`src/rtl/ece453_avmm_master_if.sv`:
```
// Command/response and Avalon-MM bus bundle for ece453_avmm_master.
interface ece453_avmm_master_if;
    localparam int unsigned ADDR_W = 5;
    localparam int unsigned DATA_W = 32;
    localparam int unsigned BE_W   = 4;

    logic              cmd_valid;
    logic              cmd_ready;
    logic              cmd_write;
    logic [ADDR_W-1:0] cmd_address;
    logic [DATA_W-1:0] cmd_writedata;
    logic [BE_W-1:0]   cmd_byteenable;

    logic              rsp_valid;
    logic [DATA_W-1:0] rsp_readdata;
    logic              rsp_error;

    logic [ADDR_W-1:0] master_address;
    logic              master_read;
    logic              master_write;
    logic [DATA_W-1:0] master_writedata;
    logic [BE_W-1:0]   master_byteenable;
    logic [DATA_W-1:0] master_readdata;
    logic              master_waitrequest;

    // Bridge side: accepts commands, drives the Avalon-MM master signals.
    modport master (
        input  cmd_valid, cmd_write, cmd_address, cmd_writedata, cmd_byteenable,
        input  master_readdata, master_waitrequest,
        output cmd_ready, rsp_valid, rsp_readdata, rsp_error,
        output master_address, master_read, master_write, master_writedata, master_byteenable
    );

    // Environment side: issues commands and acts as the Avalon-MM slave.
    modport slave (
        output cmd_valid, cmd_write, cmd_address, cmd_writedata, cmd_byteenable,
        output master_readdata, master_waitrequest,
        input  cmd_ready, rsp_valid, rsp_readdata, rsp_error,
        input  master_address, master_read, master_write, master_writedata, master_byteenable
    );
endinterface

```
`src/rtl/ece453_avmm_master.sv`:
```
// Single-outstanding Avalon-MM master: turns one local command into one bus
// transfer with a wait-cycle timeout, and reports the result as a one-cycle pulse.
module ece453_avmm_master #(
    parameter int unsigned TIMEOUT = 255
) (
    input  logic                        clk,
    input  logic                        reset,
    ece453_avmm_master_if.master        bus,
    output logic [15:0]                 txn_count
);
    localparam int unsigned ADDR_W = 5;
    localparam int unsigned DATA_W = 32;
    localparam int unsigned BE_W   = 4;
    localparam int unsigned WAIT_W = 8;
    localparam int unsigned TXN_W  = 16;

    // Abort fires on the stall that would bring the wait counter up to TIMEOUT.
    localparam logic [WAIT_W-1:0] WAIT_LAST = WAIT_W'(TIMEOUT - 1);

    typedef enum logic [1:0] {
        IDLE = 2'd0,
        XFER = 2'd1,
        RESP = 2'd2
    } state_t;

    state_t              state_q, state_d;
    logic [WAIT_W-1:0]   wait_q, wait_d;
    logic                cmd_ready_q, cmd_ready_d;
    logic                rsp_valid_q, rsp_valid_d;
    logic [DATA_W-1:0]   rsp_readdata_q, rsp_readdata_d;
    logic                rsp_error_q, rsp_error_d;
    logic [ADDR_W-1:0]   addr_q, addr_d;
    logic                read_q, read_d;
    logic                write_q, write_d;
    logic [DATA_W-1:0]   wdata_q, wdata_d;
    logic [BE_W-1:0]     be_q, be_d;
    logic [TXN_W-1:0]    txn_q, txn_d;

    // State and registered outputs.
    always_ff @(posedge clk) begin
        if (reset) begin
            state_q        <= IDLE;
            wait_q         <= '0;
            cmd_ready_q    <= 1'b1;
            rsp_valid_q    <= 1'b0;
            rsp_readdata_q <= '0;
            rsp_error_q    <= 1'b0;
            addr_q         <= '0;
            read_q         <= 1'b0;
            write_q        <= 1'b0;
            wdata_q        <= '0;
            be_q           <= '0;
            txn_q          <= '0;
        end else begin
            state_q        <= state_d;
            wait_q         <= wait_d;
            cmd_ready_q    <= cmd_ready_d;
            rsp_valid_q    <= rsp_valid_d;
            rsp_readdata_q <= rsp_readdata_d;
            rsp_error_q    <= rsp_error_d;
            addr_q         <= addr_d;
            read_q         <= read_d;
            write_q        <= write_d;
            wdata_q        <= wdata_d;
            be_q           <= be_d;
            txn_q          <= txn_d;
        end
    end

    // Next-state and next-output logic.
    always_comb begin
        state_d        = state_q;
        wait_d         = wait_q;
        cmd_ready_d    = cmd_ready_q;
        rsp_valid_d    = 1'b0;
        rsp_readdata_d = rsp_readdata_q;
        rsp_error_d    = rsp_error_q;
        addr_d         = addr_q;
        read_d         = read_q;
        write_d        = write_q;
        wdata_d        = wdata_q;
        be_d           = be_q;
        txn_d          = txn_q;

        unique case (state_q)
            IDLE: begin
                cmd_ready_d = 1'b1;
                if (bus.cmd_valid) begin
                    state_d     = XFER;
                    cmd_ready_d = 1'b0;
                    wait_d      = '0;
                    addr_d      = bus.cmd_address;
                    read_d      = ~bus.cmd_write;
                    write_d     = bus.cmd_write;
                    wdata_d     = bus.cmd_write ? bus.cmd_writedata : '0;
                    be_d        = bus.cmd_write ? bus.cmd_byteenable : {BE_W{1'b1}};
                end
            end
            XFER: begin
                if (!bus.master_waitrequest) begin
                    // Completion takes priority over a timeout in the same cycle.
                    state_d        = RESP;
                    rsp_valid_d    = 1'b1;
                    rsp_error_d    = 1'b0;
                    rsp_readdata_d = read_q ? bus.master_readdata : '0;
                    read_d         = 1'b0;
                    write_d        = 1'b0;
                    txn_d          = txn_q + TXN_W'(1);
                end else begin
                    wait_d = wait_q + WAIT_W'(1);
                    if (wait_q == WAIT_LAST) begin
                        state_d        = RESP;
                        rsp_valid_d    = 1'b1;
                        rsp_error_d    = 1'b1;
                        rsp_readdata_d = '0;
                        read_d         = 1'b0;
                        write_d        = 1'b0;
                    end
                end
            end
            RESP: begin
                state_d     = IDLE;
                cmd_ready_d = 1'b1;
            end
            default: begin
                state_d     = IDLE;
                cmd_ready_d = 1'b1;
                read_d      = 1'b0;
                write_d     = 1'b0;
            end
        endcase
    end

    assign bus.cmd_ready         = cmd_ready_q;
    assign bus.rsp_valid         = rsp_valid_q;
    assign bus.rsp_readdata      = rsp_readdata_q;
    assign bus.rsp_error         = rsp_error_q;
    assign bus.master_address    = addr_q;
    assign bus.master_read       = read_q;
    assign bus.master_write      = write_q;
    assign bus.master_writedata  = wdata_q;
    assign bus.master_byteenable = be_q;
    assign txn_count             = txn_q;
endmodule

```
`src/flat_wrapper.sv`:
```
// flat-port wrapper written by rule: the top's interface ports become plain ports
module ece453_avmm_master_flat 
#(
    parameter int unsigned TIMEOUT = 255
)
  (clk, reset, txn_count, bus_cmd_valid, bus_cmd_write, bus_cmd_address, bus_cmd_writedata, bus_cmd_byteenable, bus_master_readdata, bus_master_waitrequest, bus_cmd_ready, bus_rsp_valid, bus_rsp_readdata, bus_rsp_error, bus_master_address, bus_master_read, bus_master_write, bus_master_writedata, bus_master_byteenable);
  ece453_avmm_master_if bus_i ();
  input  logic clk;
  input  logic reset;
  output logic [15:0] txn_count;
  input wire logic [$bits(bus_i.cmd_valid)-1:0] bus_cmd_valid;
  input wire logic [$bits(bus_i.cmd_write)-1:0] bus_cmd_write;
  input wire logic [$bits(bus_i.cmd_address)-1:0] bus_cmd_address;
  input wire logic [$bits(bus_i.cmd_writedata)-1:0] bus_cmd_writedata;
  input wire logic [$bits(bus_i.cmd_byteenable)-1:0] bus_cmd_byteenable;
  input wire logic [$bits(bus_i.master_readdata)-1:0] bus_master_readdata;
  input wire logic [$bits(bus_i.master_waitrequest)-1:0] bus_master_waitrequest;
  output wire logic [$bits(bus_i.cmd_ready)-1:0] bus_cmd_ready;
  output wire logic [$bits(bus_i.rsp_valid)-1:0] bus_rsp_valid;
  output wire logic [$bits(bus_i.rsp_readdata)-1:0] bus_rsp_readdata;
  output wire logic [$bits(bus_i.rsp_error)-1:0] bus_rsp_error;
  output wire logic [$bits(bus_i.master_address)-1:0] bus_master_address;
  output wire logic [$bits(bus_i.master_read)-1:0] bus_master_read;
  output wire logic [$bits(bus_i.master_write)-1:0] bus_master_write;
  output wire logic [$bits(bus_i.master_writedata)-1:0] bus_master_writedata;
  output wire logic [$bits(bus_i.master_byteenable)-1:0] bus_master_byteenable;
  assign bus_i.cmd_valid = bus_cmd_valid;
  assign bus_i.cmd_write = bus_cmd_write;
  assign bus_i.cmd_address = bus_cmd_address;
  assign bus_i.cmd_writedata = bus_cmd_writedata;
  assign bus_i.cmd_byteenable = bus_cmd_byteenable;
  assign bus_i.master_readdata = bus_master_readdata;
  assign bus_i.master_waitrequest = bus_master_waitrequest;
  assign bus_cmd_ready = bus_i.cmd_ready;
  assign bus_rsp_valid = bus_i.rsp_valid;
  assign bus_rsp_readdata = bus_i.rsp_readdata;
  assign bus_rsp_error = bus_i.rsp_error;
  assign bus_master_address = bus_i.master_address;
  assign bus_master_read = bus_i.master_read;
  assign bus_master_write = bus_i.master_write;
  assign bus_master_writedata = bus_i.master_writedata;
  assign bus_master_byteenable = bus_i.master_byteenable;
  ece453_avmm_master #(.TIMEOUT(TIMEOUT)) u_core (.clk(clk), .reset(reset), .bus(bus_i), .txn_count(txn_count));
endmodule
```
`config.mk`:
```
export PLATFORM = ihp-sg13g2
export DESIGN_NAME = ece453_avmm_master_flat
export DESIGN_NICKNAME = d
export VERILOG_FILES = /design/src/rtl/ece453_avmm_master_if.sv /design/src/rtl/ece453_avmm_master.sv /design/src/flat_wrapper.sv
export SDC_FILE = /design/constraint.sdc
export NUM_CORES = 1
export LEC_CHECK = 0
export ABC_AREA = 1
export BUFFER_PORTS_ARGS = -buffer_cell sg13g2_buf_4
export CAP_MARGIN = 20
export CORE_MARGIN = 17
export CORE_UTILIZATION = 25
export CTS_BUF_LIST = sg13g2_buf_8
export DETAILED_ROUTE_END_ITERATION = 10
export MAX_ROUTING_LAYER = Metal4
export SETUP_SLACK_MARGIN = 0.4
export SLEW_MARGIN = 20
export SYNTH_ARGS = -nofsm -noshare
export SYNTH_HDL_FRONTEND = slang
export SYNTH_SLANG_ARGS = --single-unit
```
`constraint.sdc`:
```
create_clock -name clk -period 3.25 [get_ports clk]
set_input_delay 0.975 -clock clk [delete_from_list [all_inputs] [get_ports clk]]
set_output_delay 0.975 -clock clk [all_outputs]
set_load 0.02 [all_outputs]
```
==> results of run 1 <==
[power groups by stage]
stage / clock, mW / combinational [mW] / sequential [mW]
2_1_floorplan: 0 / 0.0702 / 1.81
3_3_place_gp: 0 / 0.200 / 1.80
3_5_place_dp: 0 / 0.201 / 1.80
4_1_cts: 0.732 / 0.202 / 1.78
5_1_grt: 0.776 / 0.222 / 1.78
6_report: 0.707 / 0.201 / 1.78
[cell usage after synthesis (all sizes together)]
| cell | instances | area (um^2) |
|---|---|---|
| inv | 42 | 230 |
| a22oi | 32 | 347 |
| nand3 | 35 | 318 |
| tiehi | 1 | 7.26 |
| nor2 | 64 | 464 |
| o21ai | 47 | 426 |
| nand4 | 3 | 32.7 |
| and3 | 2 | 25.4 |
| dfrbpq | 104 | 5090 |
| buf | 28 | 203 |
| a21oi | 20 | 181 |
| nand2 | 52 | 385 |
| nor2b | 6 | 58.1 |
| nor3 | 25 | 249 |
[routing by layer]
layer | up-vias | share of wire | track usage
Metal5 | - | 0 | -
Metal4 | 0 | 0.0097 | 0
Metal3 | 42 | 0.36 | 0.0757
Metal2 | 1692 | 0.63 | 0.157
Metal1 | 2135 | - | -
[logic make-up (layout without fill, tap and decap cells)]
logic type,after synthesis,after routing
other,1,104
flip-flops,104,104
AO/OA/AOI/OAI,99,99
AND/OR/NAND/NOR,187,187
buffers and inverters,70,275
[layout make-up]
type	count	area, um^2	share of cell area
Clock inverter	8	43.5	0.00370
Sequential cell	104	5090	0.433
Timing Repair Buffer	208	2760	0.234
Clock buffer	17	401	0.0341
Multi-Input combinational cell	286	2490	0.211
Tie cell	104	755	0.0641
Inverter	42	230	0.0196
[worst min-delay path, delay by kind of cell, from the launching register on]
kind	cells	cell delay, ns
AO/OA/AOI/OAI	1	0.05
buffers and inverters	1	0.03
flip-flops	1	0.18
[through the flow]
| stage | hold slack (ns) | utilization | setup slack, ns |
|---|---|---|---|
| floorplan | 0.266 | - | 1.11 |
| global placement | 0.277 | 0.365 | 0.897 |
| detailed placement | 0.284 | 0.365 | 0.831 |
| CTS | 0.294 | 0.379 | 1.09 |
| global route | 0.309 | 0.379 | 0.957 |
| finish | 0.288 | 0.379 | 1.06 |
[state kept, by name, indices dropped and copies added (netlist names), 2 cells and up]
register and count:
u_core.state_q 2, u_core.bus.master_byteenable 4, u_core.bus.master_writedata 32, u_core.bus.master_address 5
u_core.bus.rsp_readdata 32, u_core.txn_count 16, u_core.wait_q 8
[path summary, 6_finish.rpt]
path	startpoint	to	slack, ns
max reg2reg	u_core.state_q[1]	u_core.txn_count[15]	1.65
min reg2reg	u_core.bus.master_address[0]	u_core.bus.master_address[0]	0.29
max	bus_master_waitrequest	u_core.txn_count[15]	1.06
min	u_core.bus.master_address[0]	u_core.bus.master_address[0]	0.29
==> results.txt, run 1 <==
----------------------------------------------------
[Outcome]
  Outcome ... finished with violations
  Violated checks ... fanout limit

[Clocking]
  Setup fix buffers added after clock tree synthesis ... 0
  CTS H-Tree Depth ... 4
  Clock slew at the register clock pins of the worst setup and hold paths ... 0.03 ns
  Maximum clock insertion buffer count ... 2
  Gates resized, CTS repair ... 0
  Number of CTS-inserted buffers ... 17
  Hold_buf cts ... 0
  Clock net sink count ... 104
  Clk Latency, worst-skew pair ... 0.24 ns
  Clock Root Buffer ... sg13g2_buf_8
  Clock tree from TritonCTS ... done

[Detailed routing]
  Routed wire length ... 18600 um
  Remaining number of nets flagged by the antenna check after routing ... 0
  Total via count after detailed routing ... about 3900
  TritonRoute pass-1 iters ... 4
  Remaining routing DRC violations ... 0
  Metal4 wire len ... 180 um
  Initial DRC count ... 165
  Average wire per standard cell ... 24.2 um
  Routed length on Metal3 ... between 6000 and 7000 um
  Length of routed wiring on Metal2 ... 11600 um
  Detailed-route vias per instance ... 5.03

[Timing]
  Setup repair after global routing missed its margin ... no
  Endpoints failing hold ... 0
  Worst clock skew ... between 0.005 and 0.006 ns
  Maximum clock frequency ... 0.457 GHz
  Setup tns final ... 0 ns
  Share of the clock period used by the worst path after layout ... 0.673
  Setup violators final ... 0
  Time the worst path needs with I/O delays and setup ... 2.19 ns
  Pins over their fanout limit ... 1
  Final-report max-slew violation count ... 0
  Worst slew margin ... 0.906
  Tightest Pin Transition ... between 0.2 and 0.25 ns

[Layout]
  Final cell count without fillers ... 769
  Number of antenna repair diodes ... 0
  Fillers ... 1967
  Leading cell type in the layout, fill and taps excluded ... sg13g2_buf_4
  Final Net Count ... roughly 840
  Share of final-layout standard cells stronger than drive strength 1 ... 0.257
  Commonest cells after routing, fill and taps aside ... sg13g2_buf_4 (171), sg13g2_dfrbpq_1 (104), sg13g2_tiehi (104), sg13g2_nor2_1 (64), sg13g2_nand2_1 (50)
  Area overhead of the layout relative to synthesis ... 46.7%
  Total non-filler cell area in the finished layout ... 0.0118 mm^2

[Floorplan]
  Initial cell density of the core ... 0.258
  Height of the chip ... 213 um
  # Taps ... 0
  Width of the chip ... 213 um
  Number of cell rows ... 46
  Die Outline Area ... 0.0454 mm^2
  Number of ports placed on the die boundary ... 172
  Area of the placeable core ... 0.0310 mm^2

[Worst setup path]
  Setup Crit Path Kind ... in2reg
  Largest fanout of any net on the critical path ... 6
  Data arrival, critical path ... about 2.3 ns
  Data required time at the worst endpoint ... 3.37 ns
  Worst Setup End Kind ... flip-flop
  Slowest cell on the critical path ... sg13g2_nand4_1
  Most numerous cell on the critical path ... sg13g2_nor3_2
  Biggest cell delay along the critical path ... 0.20 ns
  Buf/Inv on CP ... 1
  Worst Reg-to-Reg Cells ... 9
  WP depth ... 10
  Family with the most delay on the worst path ... simple AND/OR/NAND/NOR gates
  Ordered list of cells on the worst path ... buf_4, nor3_2, nand3_1, nor3_2, nand4_1, nor3_2, nand2_2, nor2b_2, nand3_1, nor2b_1
  Category of the worst setup path launch point ... primary input

[Power]
  Total design power ... around 2.7 mW
  Areal power density over the cells ... 229 mW/mm^2
  Int Pwr ... 2.25 mW
  Max VDD drop ... 3.55 mV
  Gate power share ... 0.075
  Switching power ... 0.437 mW
  Share of power burned in registers ... 0.662
  Lkg Pwr ... 1280 nW
  Clock network fraction of design power ... 0.263
  Switching part of the total ... 0.162

[Synthesis]
  Syn Area/Cell ... ~17 um^2
  Number of storage elements in the synthesis netlist ... roughly 100
  Cell area after synthesis ... 0.00802 mm^2
  Dominant combinational cell family by area after synthesis ... simple AND/OR/NAND/NOR gates
  Compound-gate portion of the synthesized area ... 0.119
  Parity-gate share of the synthesized area counting xor and xnor cells ... 0
  Register area share after synthesis ... 0.635
  Mux share of post-synthesis cell area ... 0
  Basic-gate share of the synthesized area counting and, or, nand and nor cells ... 0.191
  Count of synthesis-stage warnings from yosys ... 1
  Number of different library cells in the post-synthesis netlist ... 18
  Gate Count Post-Synth ... 461

[Global routing]
  Remaining global-route overflow ... 0
  Tot GR Track Use ... 0.0774
  Antenna violations before repair ... 0
  Global-route wire length before repair ... 28500 um
  Via count of the first global-routing pass ... roughly 4100
  Pin count of the biggest net entering global routing ... 17

[Placement]
  Input/output buffers ... 171
  HPWL Detailed ... 15500 um
  Total cell area at the placement stage ... 0.0113 mm^2
  Post-Place Cells ... 744
  Final GP Congestion ... 0.650

[Hold path]
  Min-Delay Path Depth ... 2
  Hold WC Path Type ... reg2reg

[Job]
  Max cap viols ... 0

----------------------------------------------------
Power figures use the tool's default switching activity.
==> inputs of run 2 (changes only) <==
- clock period: 3.25 -> 2 ns (I/O delays scaled with it)
==> run 2 against run 1 <==
The flow still finishes with violations (fanout limit). Global-route usage is 0.29 points higher. Non-clock buffer count is 20 higher. Clock power is 63% higher. Clock-buffer cell count stayed put. Sequential share of layout area is 0.67 points lower. Wire length is 4.7% higher. Die area stayed put. Cell count is 2.6% higher. Final area is 1.6% higher. Flip-flop and latch count stayed put. Critical path depth is 1 higher. Largest cell class unchanged. Largest power group unchanged.
==> results.txt, run 2 (synthesized netlist as in run 1, its figures left out) <==
----------------------------------------------------
[Worst setup path]
  Setup Crit Path Kind ... in2reg
  Critical Path End ... u_core.txn_count[15]
  Most numerous cell on the critical path ... sg13g2_nor3_2
  WP depth ... 11
  Data required time at the worst endpoint ... 2.12 ns
  Worst Reg-to-Reg Cells ... 11
  Critical path launch point ... bus_master_waitrequest
  Worst Setup End Kind ... flip-flop
  Family with the most delay on the worst path ... simple AND/OR/NAND/NOR gates
  Buf/Inv on CP ... 2
  Worst R2R Start ... u_core.txn_count[0]
  Ordered list of cells on the worst path ... buf_16, nor3_2, nand3_1, nor3_2, nand4_1, buf_2, nor3_2, nand2_2, nor2b_2, nand3_1, nor2b_1
  Biggest cell delay along the critical path ... between 0.1 and 0.15 ns
  Slack of the worst reg-to-reg path ... 0.53 ns
  Data arrival, critical path ... 1.69 ns
  Largest fanout of any net on the critical path ... 4
  Slowest cell on the critical path ... sg13g2_nand3_1
  Category of the worst setup path launch point ... primary input
  Endpoint of the worst-slack reg-to-reg timing path ... u_core.txn_count[15]

[Global routing]
  GR Util Metal2 ... 0.158
  Pin count of the biggest net entering global routing ... 17
  Tot GR Track Use ... 0.0804
  Global-route Metal4 utilization ... 0.00107
  Via count of the first global-routing pass ... approximately 4200
  Antenna violations before repair ... 0
  Metal3 Usage GRT ... 0.0819
  Global-route layer with the greatest usage ... Metal2
  Global-route wire length before repair ... 29400 um
  Remaining global-route overflow ... 0

[Layout]
  Share of final-layout standard cells stronger than drive strength 1 ... 0.257
  Area overhead of the layout relative to synthesis ... 49.0%
  Commonest cells after routing, fill and taps aside ... sg13g2_buf_4 (170), sg13g2_dfrbpq_1 (104), sg13g2_tiehi (104), sg13g2_nor2_1 (64)
  Final Net Count ... 861
  Final cell count without fillers ... between 700 and 800
  Number of antenna repair diodes ... 0
  Total non-filler cell area in the finished layout ... ~0.012 mm^2
  Fillers ... 2012
  Post-route core utilization ... 0.385
  Leading cell type in the layout, fill and taps excluded ... sg13g2_buf_4

[Clocking]
  Clock slew at the register clock pins of the worst setup and hold paths ... around 0.030 ns
  Maximum clock insertion buffer count ... 2
  Clock tree from TritonCTS ... done
  Clock Root Buffer ... sg13g2_buf_8
  Clock net sink count ... 104
  Number of CTS-inserted buffers ... 17
  CTS H-Tree Depth ... 4
  Clk Latency, worst-skew pair ... 0.23 ns

[Detailed routing]
  Average wire per standard cell ... 24.6 um
  Total via count after detailed routing ... 3945
  Remaining number of nets flagged by the antenna check after routing ... 0
  Remaining routing DRC violations ... 0
  Detailed-route vias per instance ... 5.00
  Routed wire length ... 19400 um
  Initial DRC count ... ~130
  TritonRoute pass-1 iters ... 4

[Timing]
  Worst clock skew ... approximately 0.0041 ns
  Pins over their fanout limit ... 1
  Setup tns final ... 0 ns
  Tightest Pin Transition ... around 0.20 ns
  Maximum clock frequency ... 0.637 GHz
  WHS ... 0.289 ns
  Final setup margin ... 0.430 ns
  Time the worst path needs with I/O delays and setup ... roughly 1.6 ns
  Share of the clock period used by the worst path after layout ... 0.785
  Worst slew margin ... 0.921
  Setup repair after global routing missed its margin ... yes
  Endpoints failing hold ... 0
  Setup violators final ... 0
  Final-report max-slew violation count ... 0

[Job]
  Max cap viols ... 0

[Placement]
  DP Worst Slack ... 0.0566 ns
  Post-Place Cells ... about 750
  Final GP Congestion ... 0.652
  Input/output buffers ... 171
  HPWL Detailed ... 16100 um
  Total cell area at the placement stage ... 0.0114 mm^2

[Hold path]
  Hold WC Path Type ... reg2reg
  Min-Delay Path Depth ... 2

[Power]
  Total design power ... 4.38 mW
  Max VDD drop ... roughly 6 mV
  Lkg Pwr ... roughly 1300 nW
  Areal power density over the cells ... around 370 mW/mm^2

[Floorplan]
  Number of cell rows ... 46
  Die Outline Area ... 0.0454 mm^2
  Height of the chip ... 213 um
  # Taps ... 0
  Number of ports placed on the die boundary ... 172
  Width of the chip ... 213 um
  Area of the placeable core ... 0.0310 mm^2
  Initial cell density of the core ... 0.258

[Outcome]
  Outcome ... finished with violations
  Violated checks ... fanout limit

----------------------------------------------------
run 2: changes by cell type in the layout (fill, tap and decap cells not counted):
cell,previous run,this run
sg13g2_buf_1,34,50
sg13g2_buf_16,0,1
sg13g2_buf_2,3,7
sg13g2_buf_4,171,170
sg13g2_inv_1,49,48
sg13g2_inv_2,1,2
run 2: worst min path at each step:
stage | start | to | slack, ns
finish | u_core.bus.master_address[4] | u_core.bus.master_address[4] | 0.29
global route | u_core.bus.master_address[4] | u_core.bus.master_address[4] | 0.30
CTS | u_core.bus.master_address[4] | u_core.bus.master_address[4] | 0.29
detailed placement | u_core.bus.master_address[4] | u_core.bus.master_address[4] | 0.28
global placement | u_core.bus.master_address[4] | u_core.bus.master_address[4] | 0.28
floorplan | u_core.wait_q[5] | u_core.wait_q[5] | 0.27
run 2: timing repair:
item                                    CTS  global route
endpoints found under the setup margin    3             7
hold buffers                              0             0
setup buffers                            11             1
pin swaps                                 5             3
gates cloned                              0             0
gates resized for setup                   0             4
run 2: area by class of cell:
type                    instances  area (um^2)  area share
clock buffers                  17          401      0.0335
clock inverters                 8         43.5     0.00364
inverters                      42          232      0.0194
multi-input cells             286         2490       0.208
flip-flops and latches        104         5090       0.426
tie cells                     104          755      0.0631
repair buffers                228         2940       0.246
run 2: layer usage:
metal	wire length, um	vias up
Metal1	-	2174
Metal2	12000	1738
Metal3	7190	33
Metal4	231	0
Metal5	0	-
run 2: tightest hold or removal path, cell delays in order, from the launching register on:
cell and delay, ns:
sg13g2_dfrbpq_1 0.18, sg13g2_inv_1 0.03, sg13g2_a21oi_1 0.05
run 2: where the power goes:
group          switching, mW  internal (mW)  total (mW)
clock                  0.514          0.632        1.15
sequential            0.0205           2.88        2.90
combinational          0.178          0.158       0.337
==> inputs of run 3 (changes only) <==
- clock period: 2 -> 1.5 ns (I/O delays scaled with it)
==> run 3 against run 2 <==
The flow still finishes with violations (fanout limit). Highest routed layer unchanged. Worst setup slack worse by 0.33 ns. Combinational power is 48% higher. Register-to-register slack worse by 0.39 ns. Core utilization is 2.1 points higher. Critical path type unchanged. Wire length is 4.4% higher. Clock power is 34% higher. Clock-buffer cell count stayed put. Sequential share of layout area is 2.1 points lower. Die area stayed put. Clock skew hardly changed.
==> results.txt, run 3 (synthesized netlist as in run 1, its figures left out) <==
----------------------------------------------------
[Power]
  Switching power ... just under 1 mW
  Switching part of the total ... 0.164
  Share of power burned in registers ... 0.655
  Lkg Pwr ... about 1200 nW
  Gate power share ... 0.085
  Int Pwr ... approximately 4.9 mW
  Areal power density over the cells ... 468 mW/mm^2
  Clock network fraction of design power ... 0.260
  Max VDD drop ... approximately 7.5 mV

[Worst setup path]
  Data arrival, critical path ... 1.52 ns
  Largest fanout of any net on the critical path ... 4
  Category of the worst setup path launch point ... primary input
  Setup Crit Path Kind ... in2reg
  Worst Setup End Kind ... flip-flop
  Data required time at the worst endpoint ... 1.62 ns

[Timing]
  Setup tns final ... 0 ns
  Time the worst path needs with I/O delays and setup ... 1.40 ns
  Worst clock skew ... 0.00428 ns
  Setup violators final ... 0
  Final-report max-slew violation count ... 0
  Setup repair after global routing missed its margin ... yes
  Share of the clock period used by the worst path after layout ... 0.933
  Maximum clock frequency ... 0.715 GHz
  Pins over their fanout limit ... 1
  Tightest Pin Transition ... 0.222 ns
  Endpoints failing hold ... 0
  Final setup margin ... 0.101 ns
  Worst slew margin ... 0.911

[Detailed routing]
  Total via count after detailed routing ... 4035
  Remaining number of nets flagged by the antenna check after routing ... 0
  Detailed-route vias per instance ... roughly 5.0
  Routed wire length ... 20300 um
  TritonRoute pass-1 iters ... 5
  Initial DRC count ... ~180
  Remaining routing DRC violations ... 0
  Average wire per standard cell ... 24.9 um

[Outcome]
  Violated checks ... fanout limit
  Outcome ... finished with violations

[Placement]
  Total cell area at the placement stage ... between 0.01 and 0.015 mm^2
  HPWL Detailed ... 16400 um
  DP Worst Slack ... -0.174 ns
  Final GP Congestion ... around 0.65
  Input/output buffers ... 171

[Floorplan]
  Area of the placeable core ... 0.0310 mm^2
  Number of cell rows ... 46
  Number of ports placed on the die boundary ... 172
  Width of the chip ... 213 um
  Initial cell density of the core ... 0.258
  Height of the chip ... 213 um
  # Taps ... 0
  Die Outline Area ... roughly 0.045 mm^2

[Layout]
  Commonest cells after routing, fill and taps aside ... sg13g2_buf_4 (173), sg13g2_tiehi (104), sg13g2_dfrbpq_1 (96), sg13g2_nor2_1 (56), sg13g2_buf_1 (53)
  Total non-filler cell area in the finished layout ... 0.0126 mm^2
  Leading cell type in the layout, fill and taps excluded ... sg13g2_buf_4
  Share of final-layout standard cells stronger than drive strength 1 ... 0.326
  Number of antenna repair diodes ... 0
  Final Net Count ... 886
  Area overhead of the layout relative to synthesis ... 57.1%

[Clocking]
  Number of CTS-inserted buffers ... 17
  CTS H-Tree Depth ... 4
  Clock slew at the register clock pins of the worst setup and hold paths ... 0.03 ns
  Clock Root Buffer ... sg13g2_buf_8
  Maximum clock insertion buffer count ... 2
  Clk Latency, worst-skew pair ... 0.23 ns
  Clock net sink count ... 104
  Clock tree from TritonCTS ... done

[Global routing]
  Via count of the first global-routing pass ... 4203
  Tot GR Track Use ... 0.0830
  Pin count of the biggest net entering global routing ... 17
  Remaining global-route overflow ... 0
  Global-route wire length before repair ... 30000 um
  Antenna violations before repair ... 0

[Job]
  Max cap viols ... 0

[Hold path]
  Hold WC Path Type ... reg2reg

----------------------------------------------------
-- run 3: stage by stage --
stage | total power, mW | hold slack (ns) | cells | utilization
after floorplan | 4.09 | 0.266 | 564 | -
after global placement | 4.36 | 0.278 | 764 | 0.374
after detailed placement | 4.37 | 0.284 | 764 | 0.374
after CTS | 5.96 | 0.298 | 806 | 0.400
after global routing | 6.11 | 0.308 | 814 | 0.406
final | 5.90 | 0.293 | 814 | 0.406
-- run 3: critical path, cell delays in order --
cell            delay, ns
sg13g2_buf_16        0.06
sg13g2_nor3_2        0.09
sg13g2_nand3_1       0.12
sg13g2_nor3_2        0.11
sg13g2_nand4_1       0.10
sg13g2_buf_2         0.11
sg13g2_nor3_2        0.13
sg13g2_nand2_2       0.09
sg13g2_nor2b_2       0.10
sg13g2_nand3_1       0.08
sg13g2_nor2b_1       0.08
-- run 3: final timing paths --
check	start	to	slack [ns]	depth (start not counted)
worst max-delay path	bus_master_waitrequest	u_core.txn_count[15]	0.10	11
worst min-delay path	u_core.bus.master_address[2]	u_core.bus.master_address[2]	0.29	2
worst max register to register	u_core.txn_count[1]	u_core.txn_count[15]	0.14	11
worst min register to register	u_core.bus.master_address[2]	u_core.bus.master_address[2]	0.29	2
-- run 3: metal layers --
layer   vias up  GRT usage  wire length [um]
Metal5        -          -                 0
Metal4        0    0.00117               728
Metal3       74     0.0843              7580
Metal2     1732      0.163             12000
Metal1     2229          -                 -
-- run 3: final cells by class --
type	instances	area, um^2
tie cells	104	755
multi-input cells	286	2610
inverters	42	249
repair buffers	253	3440
flip-flops and latches	104	5110
clock buffers	17	401
clock inverters	8	43.5
fillers	1954	18400
-- run 3: timing repair --
action / CTS / global route
pin swaps: 14 / 14
resized for setup: 41 / 22
hold buffers: 0 / 0
endpoints found under the setup margin: 79 / 95
setup buffers: 17 / 8
-- run 3: power groups by stage --
stage / registers, mW / clock network (mW) / logic (mW)
finish: 3.86 / 1.54 / 0.499
global route: 3.87 / 1.70 / 0.549
CTS: 3.86 / 1.61 / 0.493
detailed placement: 3.90 / 0 / 0.465
global placement: 3.90 / 0 / 0.463
floorplan: 3.93 / 0 / 0.163
